This design was run with modified .lib files in place of the original ASAP7 PDK's. Gate delays, capacitances and power were changed (see the excerpt below), so these are not the results of the original ASAP7. The PDK's .lef, .gds and wire RC files are unchanged.

===== config.mk =====
export PLATFORM = asap7
export DESIGN_NAME = gshare_pht
export DESIGN_NICKNAME = d
export VERILOG_FILES = /design/src/rtl/gshare_pht.sv
export SDC_FILE = /design/constraint.sdc
export NUM_CORES = 1
export LEC_CHECK = 0
export BUFFER_PORTS_ARGS = -buffer_cell BUFx2_ASAP7_75t_R
export CORE_ASPECT_RATIO = 0.8
export CORE_MARGIN = 1.2
export CORE_UTILIZATION = 45
export CORNER = WC
export CTS_BUF_LIST = BUFx2_ASAP7_75t_R BUFx4_ASAP7_75t_R BUFx8_ASAP7_75t_R
export CTS_CLUSTER_DIAMETER = 40
export DETAILED_ROUTE_END_ITERATION = 8
export SKIP_CTS_REPAIR_TIMING = 1
export SYNTH_ARGS = -nofsm -noshare
export SYNTH_HDL_FRONTEND = slang
export SYNTH_SLANG_ARGS = --single-unit
export WC_NLDM_LIB_FILES = /design/modified/asap7sc7p5t_AO_RVT_SS_nldm_211120.lib /design/modified/asap7sc7p5t_INVBUF_RVT_SS_nldm_220122.lib /design/modified/asap7sc7p5t_OA_RVT_SS_nldm_211120.lib /design/modified/asap7sc7p5t_SIMPLE_RVT_SS_nldm_211120.lib /design/modified/asap7sc7p5t_SEQ_RVT_SS_nldm_220123.lib

===== constraint.sdc =====
# times in ps, capacitances in fF
create_clock -name clk -period 1730 [get_ports clk]
set_input_delay 346 -clock clk [delete_from_list [all_inputs] [get_ports clk]]
set_output_delay 346 -clock clk [all_outputs]
set_load 0.5 [all_outputs]

===== src/rtl/gshare_pht.sv =====
// 16-entry gshare pattern-history table: 2-bit saturating counters plus a 4-bit global
// history, with a single update port and a one-entry-per-cycle flush sweep.
module gshare_pht #(
    parameter logic [1:0] CTR_INIT = 2'b01,
    parameter bit         HIST_EN  = 1'b1
) (
    input  logic        clk,
    input  logic        rst_n,
    input  logic [3:0]  fetch_idx,
    output logic [3:0]  pred_sel,
    output logic [15:0] pred_vec,
    input  logic        upd_valid,
    input  logic [3:0]  upd_idx,
    input  logic        upd_taken,
    input  logic        flush,
    output logic        busy
);

    typedef enum logic {StIdle, StFlush} state_e;

    state_e           state_q, state_d;
    logic [15:0][1:0] ctr_q, ctr_d;
    logic [3:0]       ghr_q, ghr_d;
    logic [3:0]       ptr_q, ptr_d;

    always_comb begin
        state_d = state_q;
        ctr_d   = ctr_q;
        ghr_d   = ghr_q;
        ptr_d   = ptr_q;
        unique case (state_q)
            StIdle: begin
                // Flush takes priority; a coincident update is dropped entirely.
                if (flush) begin
                    state_d = StFlush;
                    ptr_d   = 4'd0;
                    ghr_d   = 4'd0;
                end else if (upd_valid) begin
                    if (upd_taken) begin
                        if (ctr_q[upd_idx] != 2'b11) ctr_d[upd_idx] = ctr_q[upd_idx] + 2'b01;
                    end else begin
                        if (ctr_q[upd_idx] != 2'b00) ctr_d[upd_idx] = ctr_q[upd_idx] - 2'b01;
                    end
                    ghr_d = {ghr_q[2:0], upd_taken};
                end
            end
            StFlush: begin
                ctr_d[ptr_q] = CTR_INIT;
                ptr_d        = ptr_q + 4'd1;
                if (ptr_q == 4'd15) state_d = StIdle;
            end
            default: state_d = StIdle;
        endcase
    end

    always_ff @(posedge clk or negedge rst_n) begin
        if (!rst_n) begin
            state_q <= StIdle;
            ctr_q   <= {16{CTR_INIT}};
            ghr_q   <= 4'd0;
            ptr_q   <= 4'd0;
        end else begin
            state_q <= state_d;
            ctr_q   <= ctr_d;
            ghr_q   <= ghr_d;
            ptr_q   <= ptr_d;
        end
    end

    always_comb begin
        busy     = (state_q == StFlush);
        pred_sel = HIST_EN ? (fetch_idx ^ ghr_q) : fetch_idx;
        pred_vec = 16'h0000;
        if (!busy) begin
            for (int i = 0; i < 16; i++) pred_vec[i] = ctr_q[i][1];
        end
    end

endmodule

===== asap7_excerpts/config.mk =====
# Excerpt of asap7/config.mk
# A value set with ?= is a default, which the design's own settings replace.
export DONT_USE_CELLS          = *x1p*_ASAP7* *xp*_ASAP7*
export DONT_USE_CELLS          += SDF* ICG*
export IO_PLACER_H             ?= M4
export IO_PLACER_V             ?= M5
export MIN_ROUTING_LAYER       ?= M2
export MIN_CLK_ROUTING_LAYER   ?= M4
export MAX_ROUTING_LAYER       ?= M7

===== asap7_excerpts/tech.lef =====
# Excerpt of asap7/lef/asap7_tech_1x_201209.lef
LAYER M1
  TYPE ROUTING ;
  DIRECTION VERTICAL ;
  PITCH 0.036 ;
  WIDTH 0.018 ;
END M1
LAYER M2
  TYPE ROUTING ;
  DIRECTION HORIZONTAL ;
  WIDTH 0.018 ;
  PITCH 0.045 0.036 ;
END M2
LAYER M3
  TYPE ROUTING ;
  DIRECTION VERTICAL ;
  PITCH 0.036 ;
  WIDTH 0.018 ;
END M3
LAYER M4
  TYPE ROUTING ;
  DIRECTION HORIZONTAL ;
  PITCH 0.048 ;
  WIDTH 0.024 ;
END M4
LAYER M5
  TYPE ROUTING ;
  DIRECTION VERTICAL ;
  PITCH 0.048 ;
  WIDTH 0.024 ;
END M5
LAYER M6
  TYPE ROUTING ;
  DIRECTION HORIZONTAL ;
  PITCH 0.064 ;
  WIDTH 0.032 ;
END M6
LAYER M7
  TYPE ROUTING ;
  DIRECTION VERTICAL ;
  PITCH 0.064 ;
  WIDTH 0.032 ;
  TYPE ROUTING ;
  DIRECTION VERTICAL ;
END M7
# Excerpt of asap7/lef/asap7sc7p5t_28_R_1x_220121a.lef
SITE asap7sc7p5t
  CLASS CORE ;
  SIZE 0.054 BY 0.270 ;
END asap7sc7p5t

===== asap7_excerpts/setRC.tcl =====
# Excerpt of asap7/setRC.tcl
# kohm/um and fF/um, for estimates until the routed wires are extracted.
set_layer_rc -layer M2 -resistance 4.62311E-02 -capacitance 1.84542E-01
set_layer_rc -layer M3 -resistance 3.63251E-02 -capacitance 1.53955E-01
set_layer_rc -layer M4 -resistance 2.03083E-02 -capacitance 1.89434E-01
set_layer_rc -layer M5 -resistance 1.93005E-02 -capacitance 1.71593E-01
set_layer_rc -layer M6 -resistance 1.18619E-02 -capacitance 1.76146E-01
set_layer_rc -layer M7 -resistance 1.25311E-02 -capacitance 1.47030E-01
set_wire_rc -signal -resistance 3.23151E-02 -capacitance 1.73323E-01
set_wire_rc -clock -resistance 5.13971E-02 -capacitance 1.44549E-01

===== asap7_excerpts/modified/cells.lib =====
/* modified .lib: these are not the original PDK's values */
/* Excerpt of the modified library that the flow read. It holds, for a selection of cell families,
   the type with the most instances after synthesis of run 1. Some cells of the worst setup path
   after layout of run 1 are included. Some of that path's arcs have their delay table, with only
   the index points near the path's slews and loads. Where several tables fit an arc's edges, the
   slowest sets its delay; tables that set no delay on this path are left out. The other tables are
   samples, cut to their first index points. Units and nominal conditions, the same in each file,
   are given once. Other cells, attributes and tables are omitted. */
/* /design/modified/asap7sc7p5t_AO_RVT_SS_nldm_211120.lib (modified) */
library (asap7sc7p5t_AO_RVT_SS_nldm_211120) {
  delay_model : table_lookup;
  capacitive_load_unit (1,ff);
  leakage_power_unit : "1pW";
  time_unit : "1ps";
  voltage_unit : "1V";
  nom_voltage : 0.63;
  lu_table_template (delay_template_7x7_x1) {
    variable_1 : input_net_transition;
    variable_2 : total_output_net_capacitance;
  }
  cell (AO21x1_ASAP7_75t_R) {
    area : 0.08748;
    leakage_power () {
      value : 1946.6;
    }
    pin (Y) {
      direction : output;
      function : "(A1 * A2) + (B)";
      max_capacitance : 46.08;
    }
    pin (A1) {
      direction : input;
      capacitance : 0.473346;
    }
    pin (A2) {
      direction : input;
      capacitance : 0.485992;
    }
    pin (B) {
      direction : input;
      capacitance : 0.48681;
    }
  }
  cell (AOI211x1_ASAP7_75t_R) {
    area : 0.17496;
    pin (Y) {
      direction : output;
      function : "(!A1 * !B * !C) + (!A2 * !B * !C)";
      max_capacitance : 46.08;
      timing () {
        related_pin : "A2";
        timing_sense : negative_unate;
        timing_type : combinational;
        cell_fall (delay_template_7x7_x1) {
          index_1 ("160, 320");
          index_2 ("0.72, 1.44");
          values ( \
            "72.3171, 86.1651", \
            "100.417, 118.617" \
          );
        }
      }
    }
    pin (A1) {
      direction : input;
      capacitance : 0.699873;
    }
    pin (A2) {
      direction : input;
      capacitance : 0.775433;
    }
    pin (B) {
      direction : input;
      capacitance : 0.754507;
    }
    pin (C) {
      direction : input;
      capacitance : 0.832056;
    }
  }
  cell (AOI221x1_ASAP7_75t_R) {
    area : 0.20412;
    pin (Y) {
      direction : output;
      function : "(!A1 * !B1 * !C) + (!A1 * !B2 * !C) + (!A2 * !B1 * !C) + (!A2 * !B2 * !C)";
      max_capacitance : 46.08;
      timing () {
        related_pin : "A1";
        timing_sense : negative_unate;
        timing_type : combinational;
        when : "(A2 * B1 * !B2 * !C)";
        cell_rise (delay_template_7x7_x1) {
          index_1 ("40, 80");
          index_2 ("2.88, 5.76, 11.52");
          values ( \
            "60.4369, 94.2398, 161.397", \
            "68.9903, 102.995, 170.198" \
          );
        }
      }
    }
    pin (A1) {
      direction : input;
      capacitance : 0.755212;
    }
    pin (A2) {
      direction : input;
      capacitance : 0.71367;
    }
    pin (B1) {
      direction : input;
      capacitance : 0.756363;
    }
    pin (B2) {
      direction : input;
      capacitance : 0.719654;
    }
    pin (C) {
      direction : input;
      capacitance : 0.751291;
    }
  }
}
/* /design/modified/asap7sc7p5t_INVBUF_RVT_SS_nldm_220122.lib (modified) */
library (asap7sc7p5t_INVBUF_RVT_SS_nldm_211120) {
  lu_table_template (delay_template_7x7_x1) {
    variable_1 : input_net_transition;
    variable_2 : total_output_net_capacitance;
  }
  cell (BUFx2_ASAP7_75t_R) {
    area : 0.0729;
    leakage_power () {
      value : 2677.98;
    }
    pin (Y) {
      direction : output;
      function : "A";
      max_capacitance : 92.16;
      timing () {
        related_pin : "A";
        timing_sense : positive_unate;
        timing_type : combinational;
        cell_fall (delay_template_7x7_x1) {
          index_1 ("5, 10");
          index_2 ("11.52, 23.04, 46.08");
          values ( \
            "57.9805, 87.7637, 146.999", \
            "59.7433, 89.525, 148.783" \
          );
        }
      }
    }
    pin (A) {
      direction : input;
      capacitance : 0.46598;
    }
  }
  cell (INVx1_ASAP7_75t_R) {
    area : 0.04374;
    leakage_power () {
      value : 1081.95;
    }
    pin (Y) {
      direction : output;
      function : "!A";
      max_capacitance : 46.08;
      timing () {
        related_pin : "A";
        timing_sense : negative_unate;
        timing_type : combinational;
        cell_rise (delay_template_7x7_x1) {
          index_1 ("80, 160, 320");
          index_2 ("5.76, 11.52, 23.04");
          values ( \
            "64.19, 97.6639, 164.212", \
            "87.5609, 125.439, 192.223", \
            "118.591, 171.425, 247.782" \
          );
        }
      }
    }
    pin (A) {
      direction : input;
      capacitance : 0.71767;
    }
  }
}
/* /design/modified/asap7sc7p5t_OA_RVT_SS_nldm_211120.lib (modified) */
library (asap7sc7p5t_OA_RVT_SS_nldm_211120) {
  lu_table_template (delay_template_7x7_x1) {
    variable_1 : input_net_transition;
    variable_2 : total_output_net_capacitance;
  }
  cell (OA211x2_ASAP7_75t_R) {
    area : 0.11664;
    leakage_power () {
      value : 3030.37;
    }
    pin (Y) {
      direction : output;
      function : "(A1 * B * C) + (A2 * B * C)";
      max_capacitance : 92.16;
    }
    pin (A1) {
      direction : input;
      capacitance : 0.425367;
    }
    pin (A2) {
      direction : input;
      capacitance : 0.452519;
    }
    pin (B) {
      direction : input;
      capacitance : 0.343045;
    }
    pin (C) {
      direction : input;
      capacitance : 0.352647;
    }
  }
  cell (OA33x2_ASAP7_75t_R) {
    area : 0.1458;
    pin (Y) {
      direction : output;
      function : "(A1 * B1) + (A1 * B2) + (A1 * B3) + (A2 * B1) + (A2 * B2) + (A2 * B3) + (A3 * B1) + (A3 * B2) + (A3 * B3)";
      max_capacitance : 92.16;
      timing () {
        related_pin : "A3";
        timing_sense : positive_unate;
        timing_type : combinational;
        when : "(!A1 * !A2 * B1 * !B2 * !B3)";
        cell_fall (delay_template_7x7_x1) {
          index_1 ("80, 160");
          index_2 ("2.88, 5.76");
          values ( \
            "81.9789, 92.3953", \
            "99.8653, 110.674" \
          );
        }
      }
    }
    pin (A1) {
      direction : input;
      capacitance : 0.446942;
    }
    pin (A2) {
      direction : input;
      capacitance : 0.420446;
    }
    pin (A3) {
      direction : input;
      capacitance : 0.47846;
    }
    pin (B1) {
      direction : input;
      capacitance : 0.476894;
    }
    pin (B2) {
      direction : input;
      capacitance : 0.458351;
    }
    pin (B3) {
      direction : input;
      capacitance : 0.510682;
    }
  }
}
/* /design/modified/asap7sc7p5t_SIMPLE_RVT_SS_nldm_211120.lib (modified) */
library (asap7sc7p5t_SIMPLE_RVT_SS_nldm_211120) {
  lu_table_template (delay_template_7x7_x1) {
    variable_1 : input_net_transition;
    variable_2 : total_output_net_capacitance;
  }
  power_lut_template (power_template_7x7_x1) {
    variable_1 : input_transition_time;
    variable_2 : total_output_net_capacitance;
  }
  cell (AND3x1_ASAP7_75t_R) {
    area : 0.08748;
    leakage_power () {
      value : 2322.01;
    }
    pin (Y) {
      direction : output;
      function : "(A * B * C)";
      max_capacitance : 46.08;
      timing () {
        related_pin : "A";
        timing_sense : positive_unate;
        timing_type : combinational;
        cell_rise (delay_template_7x7_x1) {
          index_1 ("5, 10, 20");
          index_2 ("0.72, 1.44, 2.88");
          values ( \
            "37.2174, 43.9878, 55.7335", \
            "38.6223, 45.3528, 57.132", \
            "41.8425, 48.5928, 60.3637" \
          );
        }
      }
      internal_power () {
        related_pin : "C";
        rise_power (power_template_7x7_x1) {
          index_1 ("5, 10, 20");
          index_2 ("0.72, 1.44");
          values ( \
            "0.080771, 0.0837725", \
            "0.0788434, 0.0817782", \
            "0.0761583, 0.0789073" \
          );
        }
      }
    }
    pin (A) {
      direction : input;
      capacitance : 0.592561;
    }
    pin (B) {
      direction : input;
      capacitance : 0.552024;
    }
    pin (C) {
      direction : input;
      capacitance : 0.55117;
    }
  }
  cell (NAND2x1_ASAP7_75t_R) {
    area : 0.08748;
    leakage_power () {
      value : 1642.04;
    }
    pin (Y) {
      direction : output;
      function : "(!A) + (!B)";
      max_capacitance : 46.08;
      timing () {
        related_pin : "A";
        timing_sense : negative_unate;
        timing_type : combinational;
        cell_rise (delay_template_7x7_x1) {
          index_1 ("5, 10");
          index_2 ("0.72, 1.44, 2.88");
          values ( \
            "13.7375, 18.0935, 26.622", \
            "15.2465, 19.6399, 28.2037" \
          );
        }
      }
      internal_power () {
        related_pin : "B";
        rise_power (power_template_7x7_x1) {
          index_1 ("5, 10, 20");
          index_2 ("0.72, 1.44");
          values ( \
            "0.168769, 0.174048", \
            "0.161838, 0.168448", \
            "0.156455, 0.160021" \
          );
        }
      }
    }
    pin (A) {
      direction : input;
      capacitance : 0.961895;
    }
    pin (B) {
      direction : input;
      capacitance : 0.961422;
    }
  }
  cell (NOR2x1_ASAP7_75t_R) {
    area : 0.08748;
    leakage_power () {
      value : 2069.37;
    }
    pin (Y) {
      direction : output;
      function : "(!A * !B)";
      max_capacitance : 46.08;
      timing () {
        related_pin : "A";
        timing_sense : negative_unate;
        timing_type : combinational;
        cell_rise (delay_template_7x7_x1) {
          index_1 ("5, 10");
          index_2 ("0.72, 1.44, 2.88");
          values ( \
            "22.451, 29.9376, 44.7475", \
            "25.0786, 32.6209, 47.4916" \
          );
        }
      }
    }
    pin (A) {
      direction : input;
      capacitance : 1.09064;
    }
    pin (B) {
      direction : input;
      capacitance : 1.10856;
    }
  }
  cell (OR3x1_ASAP7_75t_R) {
    area : 0.08748;
    leakage_power () {
      value : 1970.85;
    }
    pin (Y) {
      direction : output;
      function : "(A) + (B) + (C)";
      max_capacitance : 46.08;
    }
    pin (A) {
      direction : input;
      capacitance : 0.598605;
    }
    pin (B) {
      direction : input;
      capacitance : 0.556884;
    }
    pin (C) {
      direction : input;
      capacitance : 0.557452;
    }
  }
  cell (OR5x1_ASAP7_75t_R) {
    area : 0.11664;
    pin (Y) {
      direction : output;
      function : "(A) + (B) + (C) + (D) + (E)";
      max_capacitance : 46.08;
      timing () {
        related_pin : "D";
        timing_sense : positive_unate;
        timing_type : combinational;
        cell_rise (delay_template_7x7_x1) {
          index_1 ("80, 160");
          index_2 ("0.72, 1.44");
          values ( \
            "78.4511, 86.7017", \
            "102.754, 111.412" \
          );
        }
      }
    }
    pin (A) {
      direction : input;
      capacitance : 0.526533;
    }
    pin (B) {
      direction : input;
      capacitance : 0.473866;
    }
    pin (C) {
      direction : input;
      capacitance : 0.472181;
    }
    pin (D) {
      direction : input;
      capacitance : 0.473577;
    }
    pin (E) {
      direction : input;
      capacitance : 0.51412;
    }
  }
  cell (TIEHIx1_ASAP7_75t_R) {
    area : 0.04374;
    leakage_power () {
      value : 2.79873;
    }
    pin (H) {
      direction : output;
      function : "1";
    }
  }
  cell (XNOR2x2_ASAP7_75t_R) {
    area : 0.16038;
    leakage_power () {
      value : 6855.12;
    }
    pin (Y) {
      direction : output;
      function : "(A * B) + (!A * !B)";
      max_capacitance : 92.16;
      timing () {
        related_pin : "A";
        timing_sense : positive_unate;
        timing_type : combinational;
        when : "B";
        cell_rise (delay_template_7x7_x1) {
          index_1 ("5, 10");
          index_2 ("1.44, 2.88, 5.76");
          values ( \
            "54.4618, 64.5127, 81.879", \
            "56.722, 66.7765, 84.1444" \
          );
        }
      }
    }
    pin (A) {
      direction : input;
      capacitance : 1.00143;
    }
    pin (B) {
      direction : input;
      capacitance : 0.953258;
    }
  }
}
/* /design/modified/asap7sc7p5t_SEQ_RVT_SS_nldm_220123.lib (modified) */
library (asap7sc7p5t_SEQ_RVT_SS_nldm_220123) {
  lu_table_template (delay_template_7x7) {
    variable_1 : input_net_transition;
    variable_2 : total_output_net_capacitance;
  }
  power_lut_template (passive_power_template_7x1) {
    variable_1 : input_transition_time;
  }
  cell (DFFASRHQNx1_ASAP7_75t_R) {
    area : 0.37908;
    leakage_power () {
      value : 5445.97;
    }
    pin (QN) {
      direction : output;
      function : "IQN";
      max_capacitance : 46.08;
      timing () {
        related_pin : "CLK";
        timing_sense : non_unate;
        timing_type : rising_edge;
        cell_rise (delay_template_7x7) {
          index_1 ("5, 10");
          index_2 ("0.72, 1.44");
          values ( \
            "78.4275, 86.8836", \
            "80.3432, 88.8145" \
          );
        }
      }
    }
    pin (CLK) {
      direction : input;
      capacitance : 0.455681;
      internal_power () {
        when : "(!D * !RESETN * !SETN * !QN)";
        rise_power (passive_power_template_7x1) {
          index_1 ("5, 10");
          values ( \
            "0.258967, 0.257049" \
          );
        }
      }
    }
    pin (D) {
      direction : input;
      capacitance : 0.554202;
    }
    pin (RESETN) {
      direction : input;
      capacitance : 0.739226;
    }
    pin (SETN) {
      direction : input;
      capacitance : 1.07773;
    }
    ff (IQN,IQNN) {
      clear : "!SETN";
      clocked_on : "CLK";
      next_state : "!D";
      preset : "!RESETN";
    }
  }
}

(results with the modified .lib)
# After elaboration in Yosys (flattened, before gate mapping)
# Index checks and enable logic that the tools add are counted.
# word_totals
register_bits	41
latch_bits	0
ramBits	0
rom_bits	0
in_bits	13
out_inout_bits	21
word_cells	66
memories	0
# op_classes
add_sub_neg	3
mul	0
div	0
magnitude_cmp	4
eq_ne	7
n_shift	0
muxes	22
bitwise	5
reduce_logical	6
# op_table
op	n
2-to-1 mux 32 bit	5
bitwise mux 32 bit	2
one-hot mux 32 bit (2 select lines)	1
bitwise AND 16 bit	1
demux 2 bit (select 4 bit)	2
2-to-1 mux 16 bit	1
inverter 16 bit	1
bitwise OR 16 bit	1
2-to-1 mux 4 bit	3
less-than comparator 4 x 5 -> 1 bit (second input constant)	2
binary-select mux 2 bit (select 4 bit)	1
greater-or-equal comparator 4 x 1 -> 1 bit (second input constant)	2
!= test 2 bit (second input constant)	4
one-hot mux 4 bit (2 select lines)	1
2-to-1 mux 2 bit	3
!= test 3 bit (second input constant)	2
adder 4 x 1 -> 4 bit (second input constant)	1
== test 4 bit (second input constant)	1
AND reduction 4 bit	1
nonzero test 2 bit	2
XOR 4 bit	1
adder 2 x 1 -> 2 bit (second input constant)	1
logical AND 1 bit	2
2-to-1 mux 1 bit	2
4 further kinds	4

# Longest topological paths before layout
# Gate-level depths: netlist of run 1.
# logic_depth
word_depth	10
depth_mapped	10

# Worst setup path before layout of run 1
# OpenSTA, ideal clock, no wires.
# synth_timing
path_kind	input to register
from	input upd_idx[3]
to	register ctr_q[17] (netlist bit)
arrival_ps	817.2
slack_ps	878.3
cell_stages	9
path_buffers	3
path_cell_list	BUFx6f -> OR2x2 -> OA33x2 -> AOI221x1 -> AO211x2 -> BUFx6f -> OR3x1 -> AO32x1 -> BUFx3
# synth_via
elab_chain_len	10
# synth_rtl
element	line_no	rtl
start, declared	13	input logic [3:0] upd_idx,
less-than comparator 4 x 5 -> 1 bit (not written as such) / greater-or-equal comparator 4 x 1 -> 1 bit (equally long branches)	40, 42	
logical AND 1 bit (not written as such)	40, 42	
2-to-1 mux 2 bit (not written as such)	40, 42	
demux 2 bit (select 4 bit)	40, 42	
bitwise mux 32 bit, on equally long branches	42, 40	
2-to-1 mux 32 bit, on equally long branches	42, 40	
2-to-1 mux 32 bit	39	if (upd_taken) begin
2-to-1 mux 32 bit	38	end else if (upd_valid) begin
2-to-1 mux 32 bit	34	if (flush) begin
one-hot mux 32 bit (2 select lines)	31	unique case (state_q)
end signal, assigned	59	ctr_q <= {16{CTR_INIT}};
end signal, assigned	64	ctr_q <= ctr_d;
end, declared	22	logic [15:0][1:0] ctr_q, ctr_d;
# Parallel ways exist; a longest one is shown, timed or not. The select of a mux whose other input is x is not followed.
# A chain may end at the register's enable or synchronous reset.

# Final worst setup path of run 1
# layout_timing
from	input upd_idx[1]
to	register ctr_q[12] (netlist bit)
# The elaborated chain is that of the path after synthesis.

# The excerpt's cells in the synthesized netlist of run 1
# synth_cells_by_type
cell	n	area_um2
DFFASRHQNx1	41	15.542
NAND2x1	40	3.499
AND3x1	39	3.412
INVx1	36	1.575
OR3x1	27	2.362
NOR2x1	22	1.925
BUFx2	22	1.604
AO21x1	21	1.837
AOI211x1	16	2.799
OA211x2	16	1.866
XNOR2x2	5	0.802
OA33x2	5	0.729
OR5x1	3	0.350
AOI221x1	1	0.204
TIEHIx1	1	0.044
types not in the excerpt (22)	145	18.283
all cells	440	56.833

# Worst setup path after layout of run 1, arc by arc
# Extracted parasitics: loads include the wires, and delays are computed at the effective capacitance, not at the whole load.
# layout_launch
path_kind	input to register
input_arrival_ps	346.0
# layout_arcs
cell	pins	edges	input_wire_delay_ps	input_slew_ps	fanout	output_load_fF	arc_delay_ps	out_arrival_ps
BUFx2	A->Y	fall->fall	0.0	0.1	31	29.45	93.0	439.0
INVx1	A->Y	fall->rise	9.4	183.5	20	16.64	161.0	609.4
AOI211x1	A2->Y	rise->fall	3.4	247.6	1	0.58	84.6	697.4
OA33x2	A3->Y	fall->fall	0.0	87.8	5	4.20	88.3	785.8
AOI221x1	A1->Y	fall->rise	0.4	40.2	4	3.24	64.6	850.8
AO211x2	B->Y	rise->rise	0.3	106.0	18	13.36	128.3	979.4
OR5x1	D->Y	rise->rise	1.2	131.9	1	0.59	92.7	1073.3
OA211x2	B->Y	rise->rise	0.1	31.6	1	0.92	40.5	1113.8
# layout_capture
arrival_ps	1114.0
required_time_ps	1792.6
slack_ps	678.6

(results with the modified .lib)
==> metrics.md, run 1 <==
| Metric | Value |
|---|---|
| Status | finished, final reports clean |
| Leak pwr | 0.859 uW |
| CP cell instances | BUFx2, INVx1, AOI211x1, OA33x2, AOI221x1, AO211x2, OR5x1, OA211x2 |
| Class of the worst hold path | reg -> reg |
| Final Cycle Share | 60.8% |
| Die height | 12.5 um |
| Max-slew violation count | 0 |
| Part of the power in the clock network | 12.0% |
| Share of cells above drive strength 1 | 28.9% |
| Number of hold violations in the final report | 0 |
| Final nets | 493 |
| Setup Crit Path Kind | in -> reg |
| Post-Syn Area | 56.8 um2 |
| Detailed Place HPWL | 1060 um |
| Skew-Pair Late Insertion Delay | 91 ps |
| Top cell type's share of synthesized area | 27.3% |
| Pin count of the biggest net entering global routing | 39 |
| DIE WIDTH | 15.0 um |
| TNS Setup | 0 ps |
| Wire length on M2 | 602 um |
| Crit-path max cell delay | 161 ps |
| M3 wire length | 673 um |
| Ant. Diodes | 0 |
| Initial Utilization | 46.9% |
| TritonCTS clock tree | built |
| Max-Cap Viols | 0 |
| # fillers | 670 |
| Most instantiated library cell after synthesis | DFFASRHQNx1 |
| Startpoint types | primary input |
| Max-slew headroom | 20.0% |
| Total gr overflow | 0 |
| IO buf count | 33 |
| Asr flop ratio synth | 100% |
| Internal power | 67.4 uW |
| Gr usage total | 9.65% |
| Family with the most delay on the worst path | compound AO/OA/AOI/OAI gates |
| Register share of total power | 38.1% |
| Core Area | 121 um2 |
| Area of the die | 186 um2 |
| Cts bufs inserted | 5 |
| DR iter-0 viols | 206 |
| Clock slew seen by the registers of the worst setup and hold paths | 44 ps |
| Worst-margin pin slew | 256 ps |
| DRT Wirelength | 1470 um |
| Via count | 4,556 |
| Via density | 8.24 |
| Switching share of power | 41.1% |
| Sequential area share after synthesis | 27.3% |
| I/O pins | 34 |
| Number of warnings issued by yosys | 1 |
| Synth area leader | DFFASRHQNx1 |
| PD cells | 1930 nW/um2 |
| CP Capture Type | flip-flop |
| Buf/Inv on CP | 2 |
| Worst path required time | 1793 ps |
| Setup crit start | upd_idx[1] |
| Slowest-stage cell, CP | INVx1 |
| Layout area overhead | 5.41% |
| Cells after Synth | 440 |
| Final setup fails | 0 |
| Clock Tree Buf Depth | 2 |
| Synthesis-stage register bit count | 41 |
| CP arrival | 1114 ps |
| CTS Sinks | 41 |
| First-pass GRT wire length | 2230 um |
| Top post-synthesis cells by count | DFFASRHQNx1, NAND2x1, AND3x1 |
| Antenna-violating nets left | 0 |
| Fin Hold WS | 91.7 ps |
| Ys flop type | DFFASRHQNx1 |
| Skew final | 5.73 ps |
| WL M4 | 169 um |
| Peak Freq | 0.951 GHz |
| WL per Instance | 2.66 um |
| CTS Root Buffer Type | BUFx4 |
| Area contributors post-synth | DFFASRHQNx1, NAND2x1, AND3x1 |
| Peak VDD IR | 0.000639 V |
| Hold path start | ghr_q[3] |
| Syn avg cell area | 0.129 um2 |
| Vias in the first global route | 4,038 |
| Drt pass-1 iters | 4 |
| Combinational power share | 49.9% |
| Origin of the critical flop-to-flop path | busy |
| DRC | 0 |
| Placer Congestion | 0.588 |
| Row cnt | 36 |
| Distinct cells, synth | 37 |
| Critical path fanouts, max | 31 |
| RSZ-0062 raised after global routing | no |
| Tmin final | 1051 ps |
| H-tree Lvls | 2 |
| Sw power | 47.5 uW |
| Top routing layer in use | M5 |
worst reg2reg max path: stages (launching register included):
cell and delay [ps]:
DFFASRHQNx1 162, BUFx3 136, OA21x2 122, OR3x1 89, OR3x1 61, AND3x1 49
sequential cells by signal, summed over array words and instances (netlist names):
name,cells
ctr_q,32
ghr_q,4
busy,1
ptr_q,4
power by group through the flow:
stage / sequential (uW) / clock, uW / combinational (uW)
6_report: 44.1 / 13.8 / 57.8
5_1_grt: 44.7 / 14.7 / 60.3
4_1_cts: 44.0 / 14.0 / 57.4
3_5_place_dp: 44.7 / 0 / 57.2
3_3_place_gp: 44.7 / 0 / 57.0
2_1_floorplan: 42.7 / 0 / 54.9
worst paths after layout:
| check | depth (start not counted) | to | slack [ps] |
|---|---|---|---|
| min in group asynchronous | 1 | busy | 279 |
| min | 1 | ghr_q[3] | 92 |
| min reg2reg | 1 | ghr_q[3] | 92 |
| max in group asynchronous | 2 | ctr_q[10] | 1243 |
| max reg2reg | 5 | ctr_q[18] | 1083 |
| max | 8 | ctr_q[12] | 679 |
per-stage QoR:
step           total power, uW  cells  utilization (%)  cell area [um2]  setup slack, ps
5_1_grt                    120    553             49.4             59.9              656
6_report                   116    553             49.4             59.9              679
2_1_floorplan             97.6    480                -             58.6              878
4_1_cts                    115    553             49.4             59.9              694
3_5_place_dp               102    545             48.8             59.2              602
3_3_place_gp               102    545             48.8             59.2              609
per-layer routing:
layer	vias up	GRT usage, %
M7	-	0
M6	0	0
M5	0	1.70
M4	35	2.33
M3	378	18.3
M2	2516	24.5
M1	1627	-
layout by cell type (no fill, tap or decap), drive strengths merged:
cell       count
OR5            3
AO22           1
AO221         10
AND4           6
NAND2         40
NOR2          22
OA211         16
OA31           1
NAND3          2
AO211         10
OR3           27
OR4            6
AND5           1
AOI221         1
AO31           3
BUF           42
AO21          21
TIEHI         41
AO33           2
OAI22          4
OA33           5
AO32          15
AND2          42
DFFASRHQN     41
AOI211        16
OA21           5
OAI21          1
NOR3           3
INV           38
AND3          39
OR2            5
AOI21          7
XNOR2          5
cells by family (layout without fill, tap and decap cells):
| family | after synthesis | in the layout | share of synthesized area [%] |
|---|---|---|---|
| other | 1 | 41 | 0.0770 |
| AO/OA/AOI/OAI | 118 | 118 | 28.8 |
| AND/OR/NAND/NOR | 196 | 196 | 32.2 |
| XOR/XNOR | 5 | 5 | 1.41 |
| flip-flops | 41 | 41 | 27.3 |
| buffers and inverters | 79 | 80 | 10.2 |
layout make-up:
cell class / count / area [um2] / share of cell area [%]
flip-flops and latches: 41 / 15.5 / 25.9
well taps: 72 / 2.10 / 3.50
clock buffers: 6 / 0.583 / 0.973
repair buffers: 36 / 2.67 / 4.45
inverters: 36 / 1.59 / 2.65
clock inverters: 2 / 0.160 / 0.268
multi-input cells: 319 / 35.5 / 59.2
tie cells: 41 / 1.79 / 2.99
Note: power is estimated with default switching activity, not from simulation.
==> inputs of run 2 (changes only) <==
Settings changed: PLACE_DENSITY set to 0.67.
Clock period 1730 ps to 893 ps, I/O delays scaled along.
(results with the modified .lib)
==> run 2 against run 1 <==
- final cell count increased by 0.72%
- critical path type unchanged
- clock power grew 99%
- utilization is 0.46 points higher
- non-clock buffer count rose by 4
- global-route usage is 0.28 points lower
- total power rose by 94%
- sequential share of layout area down 0.24 points
- combinational power rose by 94%
- worst setup slack got worse by 590 ps
- sequential power is 91% higher
- design area rose by 0.92%
==> metrics.md, run 2 (synthesis results as in run 1) <==
| Metric | Value |
|---|---|
| RSZ-0062 raised after global routing | no |
| Dpl cells | 549 |
| Pin count of the biggest net entering global routing | 48 |
| CP cell instances | BUFx2, INVx1, AOI211x1, OA33x2, AOI221x1, AO211x2, OR5x1, OA211x2 |
| DP Worst Slack | 9.13 ps |
| Max-Cap Viols | 0 |
| IO buf count | 33 |
| First-pass GRT wire length | 2200 um |
| Finished Layout Cells | 557 |
| CTS Root Buffer Type | BUFx4 |
| DIE WIDTH | 15.0 um |
| Ant. Diodes | 0 |
| M2 usage | 22.1% |
| Initial Utilization | 46.9% |
| GRT M4 Usage | 4.10% |
| Worst-margin pin slew | 232 ps |
| Largest register FFs | 32 |
| Setup Crit Path Kind | in -> reg |
| Setup slack after layout | 89.8 ps |
| Die height | 12.5 um |
| DRT Wirelength | 1430 um |
| Final setup fails | 0 |
| Max-slew violation count | 0 |
| Total gr overflow | 0 |
| TritonCTS clock tree | built |
| Row cnt | 36 |
| WL per Instance | 2.57 um |
| Leak pwr | 0.877 uW |
| CP arrival | 867 ps |
| Multi-input combinational cell area | 35.5 um2 |
| # fillers | 657 |
| Class of the worst hold path | reg -> reg |
| Via count | 4,643 |
| Clock slew seen by the registers of the worst setup and hold paths | 46 ps |
| CP Capture Type | flip-flop |
| Worst path required time | 957 ps |
| Total power | 224 uW |
| M3 usage | 17.9% |
| Peak Freq | 1.25 GHz |
| Most frequent cells in the layout | DFFASRHQNx1, TIEHIx1, NAND2x1 |
| Vias in the first global route | 4,030 |
| DR iter-0 viols | 171 |
| Clock Tree Buf Depth | 2 |
| Layout area overhead | 6.39% |
| Top flop regs | ctr_q x32, ghr_q x4, ptr_q x4 |
| TNS Setup | 0 ps |
| Slowest-stage cell, CP | AO211x2 |
| Via density | 8.34 |
| Antenna-violating nets left | 0 |
| Startpoint types | primary input |
| Length in cells of the worst reg-to-reg path | 7 |
| Placer Congestion | 0.631 |
| Gr usage total | 9.38% |
| I/O pins | 34 |
| WL M4 | 215 um |
| Max-slew headroom | 27.7% |
| Largest Register | ctr_q |
| Final nets | 497 |
| Skew final | 6.80 ps |
| Detailed Place HPWL | 1050 um |
| GRT busiest layer | M2 |
| Peak VDD IR | 0.00112 V |
| Final Cycle Share | 89.9% |
| Area of the die | 186 um2 |
| Register area | 15.5 um2 |
| Worst Hold Path Cells | 1 |
| Drt pass-1 iters | 4 |
| Fin Hold WS | 90.8 ps |
| Core Area | 121 um2 |
| H-tree Lvls | 2 |
| Wire length on M2 | 524 um |
| Cts bufs inserted | 5 |
| M3 wire length | 658 um |
| Share of cells above drive strength 1 | 29.5% |
| Tmin final | 803 ps |
| Crit-path max cell delay | 130 ps |
| CTS Sinks | 41 |
| Number of hold violations in the final report | 0 |
| Skew-Pair Late Insertion Delay | 92 ps |
| DRC | 0 |
| Status | finished, final reports clean |
| Critical path fanouts, max | 18 |
| PD cells | 3710 nW/um2 |
-- run 2: cell types whose count changed in the layout (fill, tap and decap cells not counted), sizes merged --
| cell | change |
|---|---|
| INV | +1 |
| BUF | +3 |
-- run 2: per-layer routing --
layer | vias to the layer above | part of all wire [%]
M6 | 0 | 0
M3 | 408 | 46
M2 | 2546 | 37
M1 | 1635 | -
M5 | 0 | 2.3
M4 | 54 | 15
M7 | - | 0
-- run 2: per-stage QoR --
step | cell area (um2) | utilization, %
final | 60.5 | 49.9
after detailed placement | 59.7 | 49.2
after CTS | 60.5 | 49.9
after global routing | 60.5 | 49.9
after floorplan | 58.6 | -
after global placement | 59.7 | 49.2
-- run 2: area by class of cell --
cell class | instances | area share [%]
clock buffer | 5 | 0.844
clock inverter | 3 | 0.434
inverter | 36 | 2.63
multi-input combinational | 319 | 58.7
sequential | 41 | 25.7
tap | 72 | 3.47
tie | 41 | 2.97
timing repair buffer | 40 | 5.28
-- run 2: power breakdown --
| part | internal [uW] | switching (uW) |
|---|---|---|
| Clock | 10.2 | 17.2 |
| Sequential | 66.1 | 18.1 |
| Combinational | 54.3 | 57.5 |
-- run 2: final timing paths --
path                       startpoint         to  slack (ps)
setup / recovery           upd_idx[1]  ctr_q[20]          90
hold / removal               ghr_q[3]   ghr_q[3]          91
setup reg to reg            ctr_q[22]  ctr_q[10]         252
hold reg to reg              ghr_q[3]   ghr_q[3]          91
max in group asynchronous       rst_n  ctr_q[16]         592
min in group asynchronous       rst_n       busy          96
-- run 2: worst max-delay path, delay by kind of cell --
family,cells,cell delay [ps]
buffers and inverters,2,180
AOI/OAI and AO/OA,5,404
and+or+nand+nor,1,94
==> inputs of run 3 (changes only) <==
Settings changed: CORE_MARGIN 1.2 to 0.75, CORE_UTILIZATION 45 to 35, PLACE_DENSITY 0.67 to not set.
(results with the modified .lib)
==> run 3 against run 2 <==
- worst setup slack gained 35 ps
- wire length grew 7.1%
- sequential power grew 0.6%
- global-route usage shrank 0.27 points
- clock skew shrank 1.0 ps
- non-clock buffer count shrank 1
- clock power grew 7.7%
- sequential cell count is the same
- sequential share of layout area shrank 0.086 points
- largest cell class unchanged
- highest routed layer unchanged
==> metrics.md, run 3 (synthesis results as in run 1) <==
| Metric | Value |
|---|---|
| Status | finished, final reports clean |
| Startpoint types | primary input |
| Worst-margin pin slew | 253 ps |
| Via count | 4,702 |
| Drt pass-1 iters | 4 |
| PD cells | 3750 nW/um2 |
| Setup crit start | upd_idx[1] |
| Share of cells above drive strength 1 | 29.3% |
| Fin Hold WS | 91.9 ps |
| CTS Root Buffer Type | BUFx4 |
| Gr usage total | 9.11% |
| # fillers | 769 |
| WL M4 | 220 um |
| Critical path fanouts, max | 20 |
| Final setup fails | 0 |
| Slowest-stage cell, CP | AO211x2 |
| Max-slew headroom | 20.9% |
| Class of the worst hold path | reg -> reg |
| Max-Cap Viols | 0 |
| Final Cycle Share | 86.0% |
| Worst path required time | 956 ps |
| Finished Layout Cells | 566 |
| Peak Freq | 1.30 GHz |
| Skew final | 5.78 ps |
| CP Capture Type | flip-flop |
| Pin count of the biggest net entering global routing | 48 |
| CP cell instances | BUFx2, INVx1, AOI211x1, OA33x2, AOI221x1, AO211x2, OR5x1, OA211x2 |
| Ant. Diodes | 0 |
| Family with the most delay on the worst path | compound AO/OA/AOI/OAI gates |
| Multi-input combinational cell area | 35.5 um2 |
| CTS Sinks | 41 |
| Setup Crit Path Kind | in -> reg |
| Clock slew seen by the registers of the worst setup and hold paths | 45 ps |
| Die height | 12.9 um |
| WL per Instance | 2.71 um |
| First-pass GRT wire length | 2270 um |
| Register area | 15.5 um2 |
| Max-slew violation count | 0 |
| Top flop regs | ctr_q x32, ghr_q x4, ptr_q x4 |
| Skew-Pair Late Insertion Delay | 90 ps |
| Detailed Place HPWL | 1080 um |
| Most frequent cells in the layout | DFFASRHQNx1, TIEHIx1, NAND2x1 |
| Core Area | 157 um2 |
| DRC | 0 |
| Via density | 8.31 |
| M3 wire length | 653 um |
| Total gr overflow | 0 |
| TNS Setup | 0 ps |
| Placer Congestion | 0.606 |
| Buf/Inv on CP | 2 |
| Hold path start | ghr_q[3] |
| IO buf count | 33 |
| Peak VDD IR | 0.00127 V |
| Vias in the first global route | 4,061 |
| DRT Wirelength | 1530 um |
| Leak pwr | 0.875 uW |
| DR iter-0 viols | 142 |
| Row cnt | 41 |
| Tmin final | 768 ps |
| Area of the die | 203 um2 |
| Largest register FFs | 32 |
| Largest Register | ctr_q |
| Antenna-violating nets left | 0 |
| Dpl cells | 558 |
| I/O pins | 34 |
| Number of hold violations in the final report | 0 |
| Origin of the critical flop-to-flop path | ctr_q[22] |
| Initial Utilization | 36.1% |
| DIE WIDTH | 15.7 um |
| Cts bufs inserted | 5 |
| Crit-path max cell delay | 131 ps |
| Clock Tree Buf Depth | 2 |
| RSZ-0062 raised after global routing | no |
| Final nets | 496 |
| Wire length on M2 | 634 um |
| TritonCTS clock tree | built |
| Layout area overhead | 6.75% |
| H-tree Lvls | 2 |
| CP arrival | 831 ps |
[run 3: cell types whose count changed in the layout (fill, tap and decap cells not counted)]
cell    before  now
INVx2        1    2
BUFx6f       3    2
INVx3        1    0
BUFx8        0    1
INVx5        1    0
[run 3: final timing paths]
path | endpoint | slack (ps) | cells after the start
hold / removal | ghr_q[3] | 92 | 1
setup reg to reg | ctr_q[12] | 251 | 7
setup / recovery | ctr_q[12] | 125 | 8
hold reg to reg | ghr_q[3] | 92 | 1
min in group asynchronous | ctr_q[15] | 151 | 2
max in group asynchronous | ctr_q[12] | 624 | 2
[run 3: report_power, final]
part	switching (uW)	internal, uW	total [uW]
clock	16.7	12.7	29.5
combinational	57.9	54.4	113
sequential	18.7	66.1	84.9
[run 3: through the flow]
| stage | cell area [um2] | setup slack, ps | util, % | power [uW] |
|---|---|---|---|---|
| floorplan | 58.6 | 209 | - | 188 |
| CTS | 60.7 | 142 | 38.6 | 226 |
| global route | 60.7 | 117 | 38.6 | 234 |
| finish | 60.7 | 125 | 38.6 | 227 |
| global placement | 59.8 | 48.8 | 38.1 | 197 |
| detailed placement | 59.8 | 44.8 | 38.1 | 198 |
[run 3: layout make-up]
class                      instances  share of cell area, %
clock buffer                       6                   1.13
clock inverter                     2                  0.240
inverter                          36                   2.62
multi-input combinational        319                   58.5
sequential                        41                   25.6
tap                               82                   3.94
tie                               41                   2.96
timing repair buffer              39                   5.02
[run 3: layer usage]
metal | part of all wire, % | global-route usage (%) | vias to the layer above
M1 | - | - | 1633
M5 | 1.7 | 1.40 | 0
M6 | 0 | 0 | 0
M4 | 14 | 3.46 | 40
M2 | 41 | 24.2 | 2636
M7 | 0 | 0 | -
M3 | 43 | 15.8 | 393
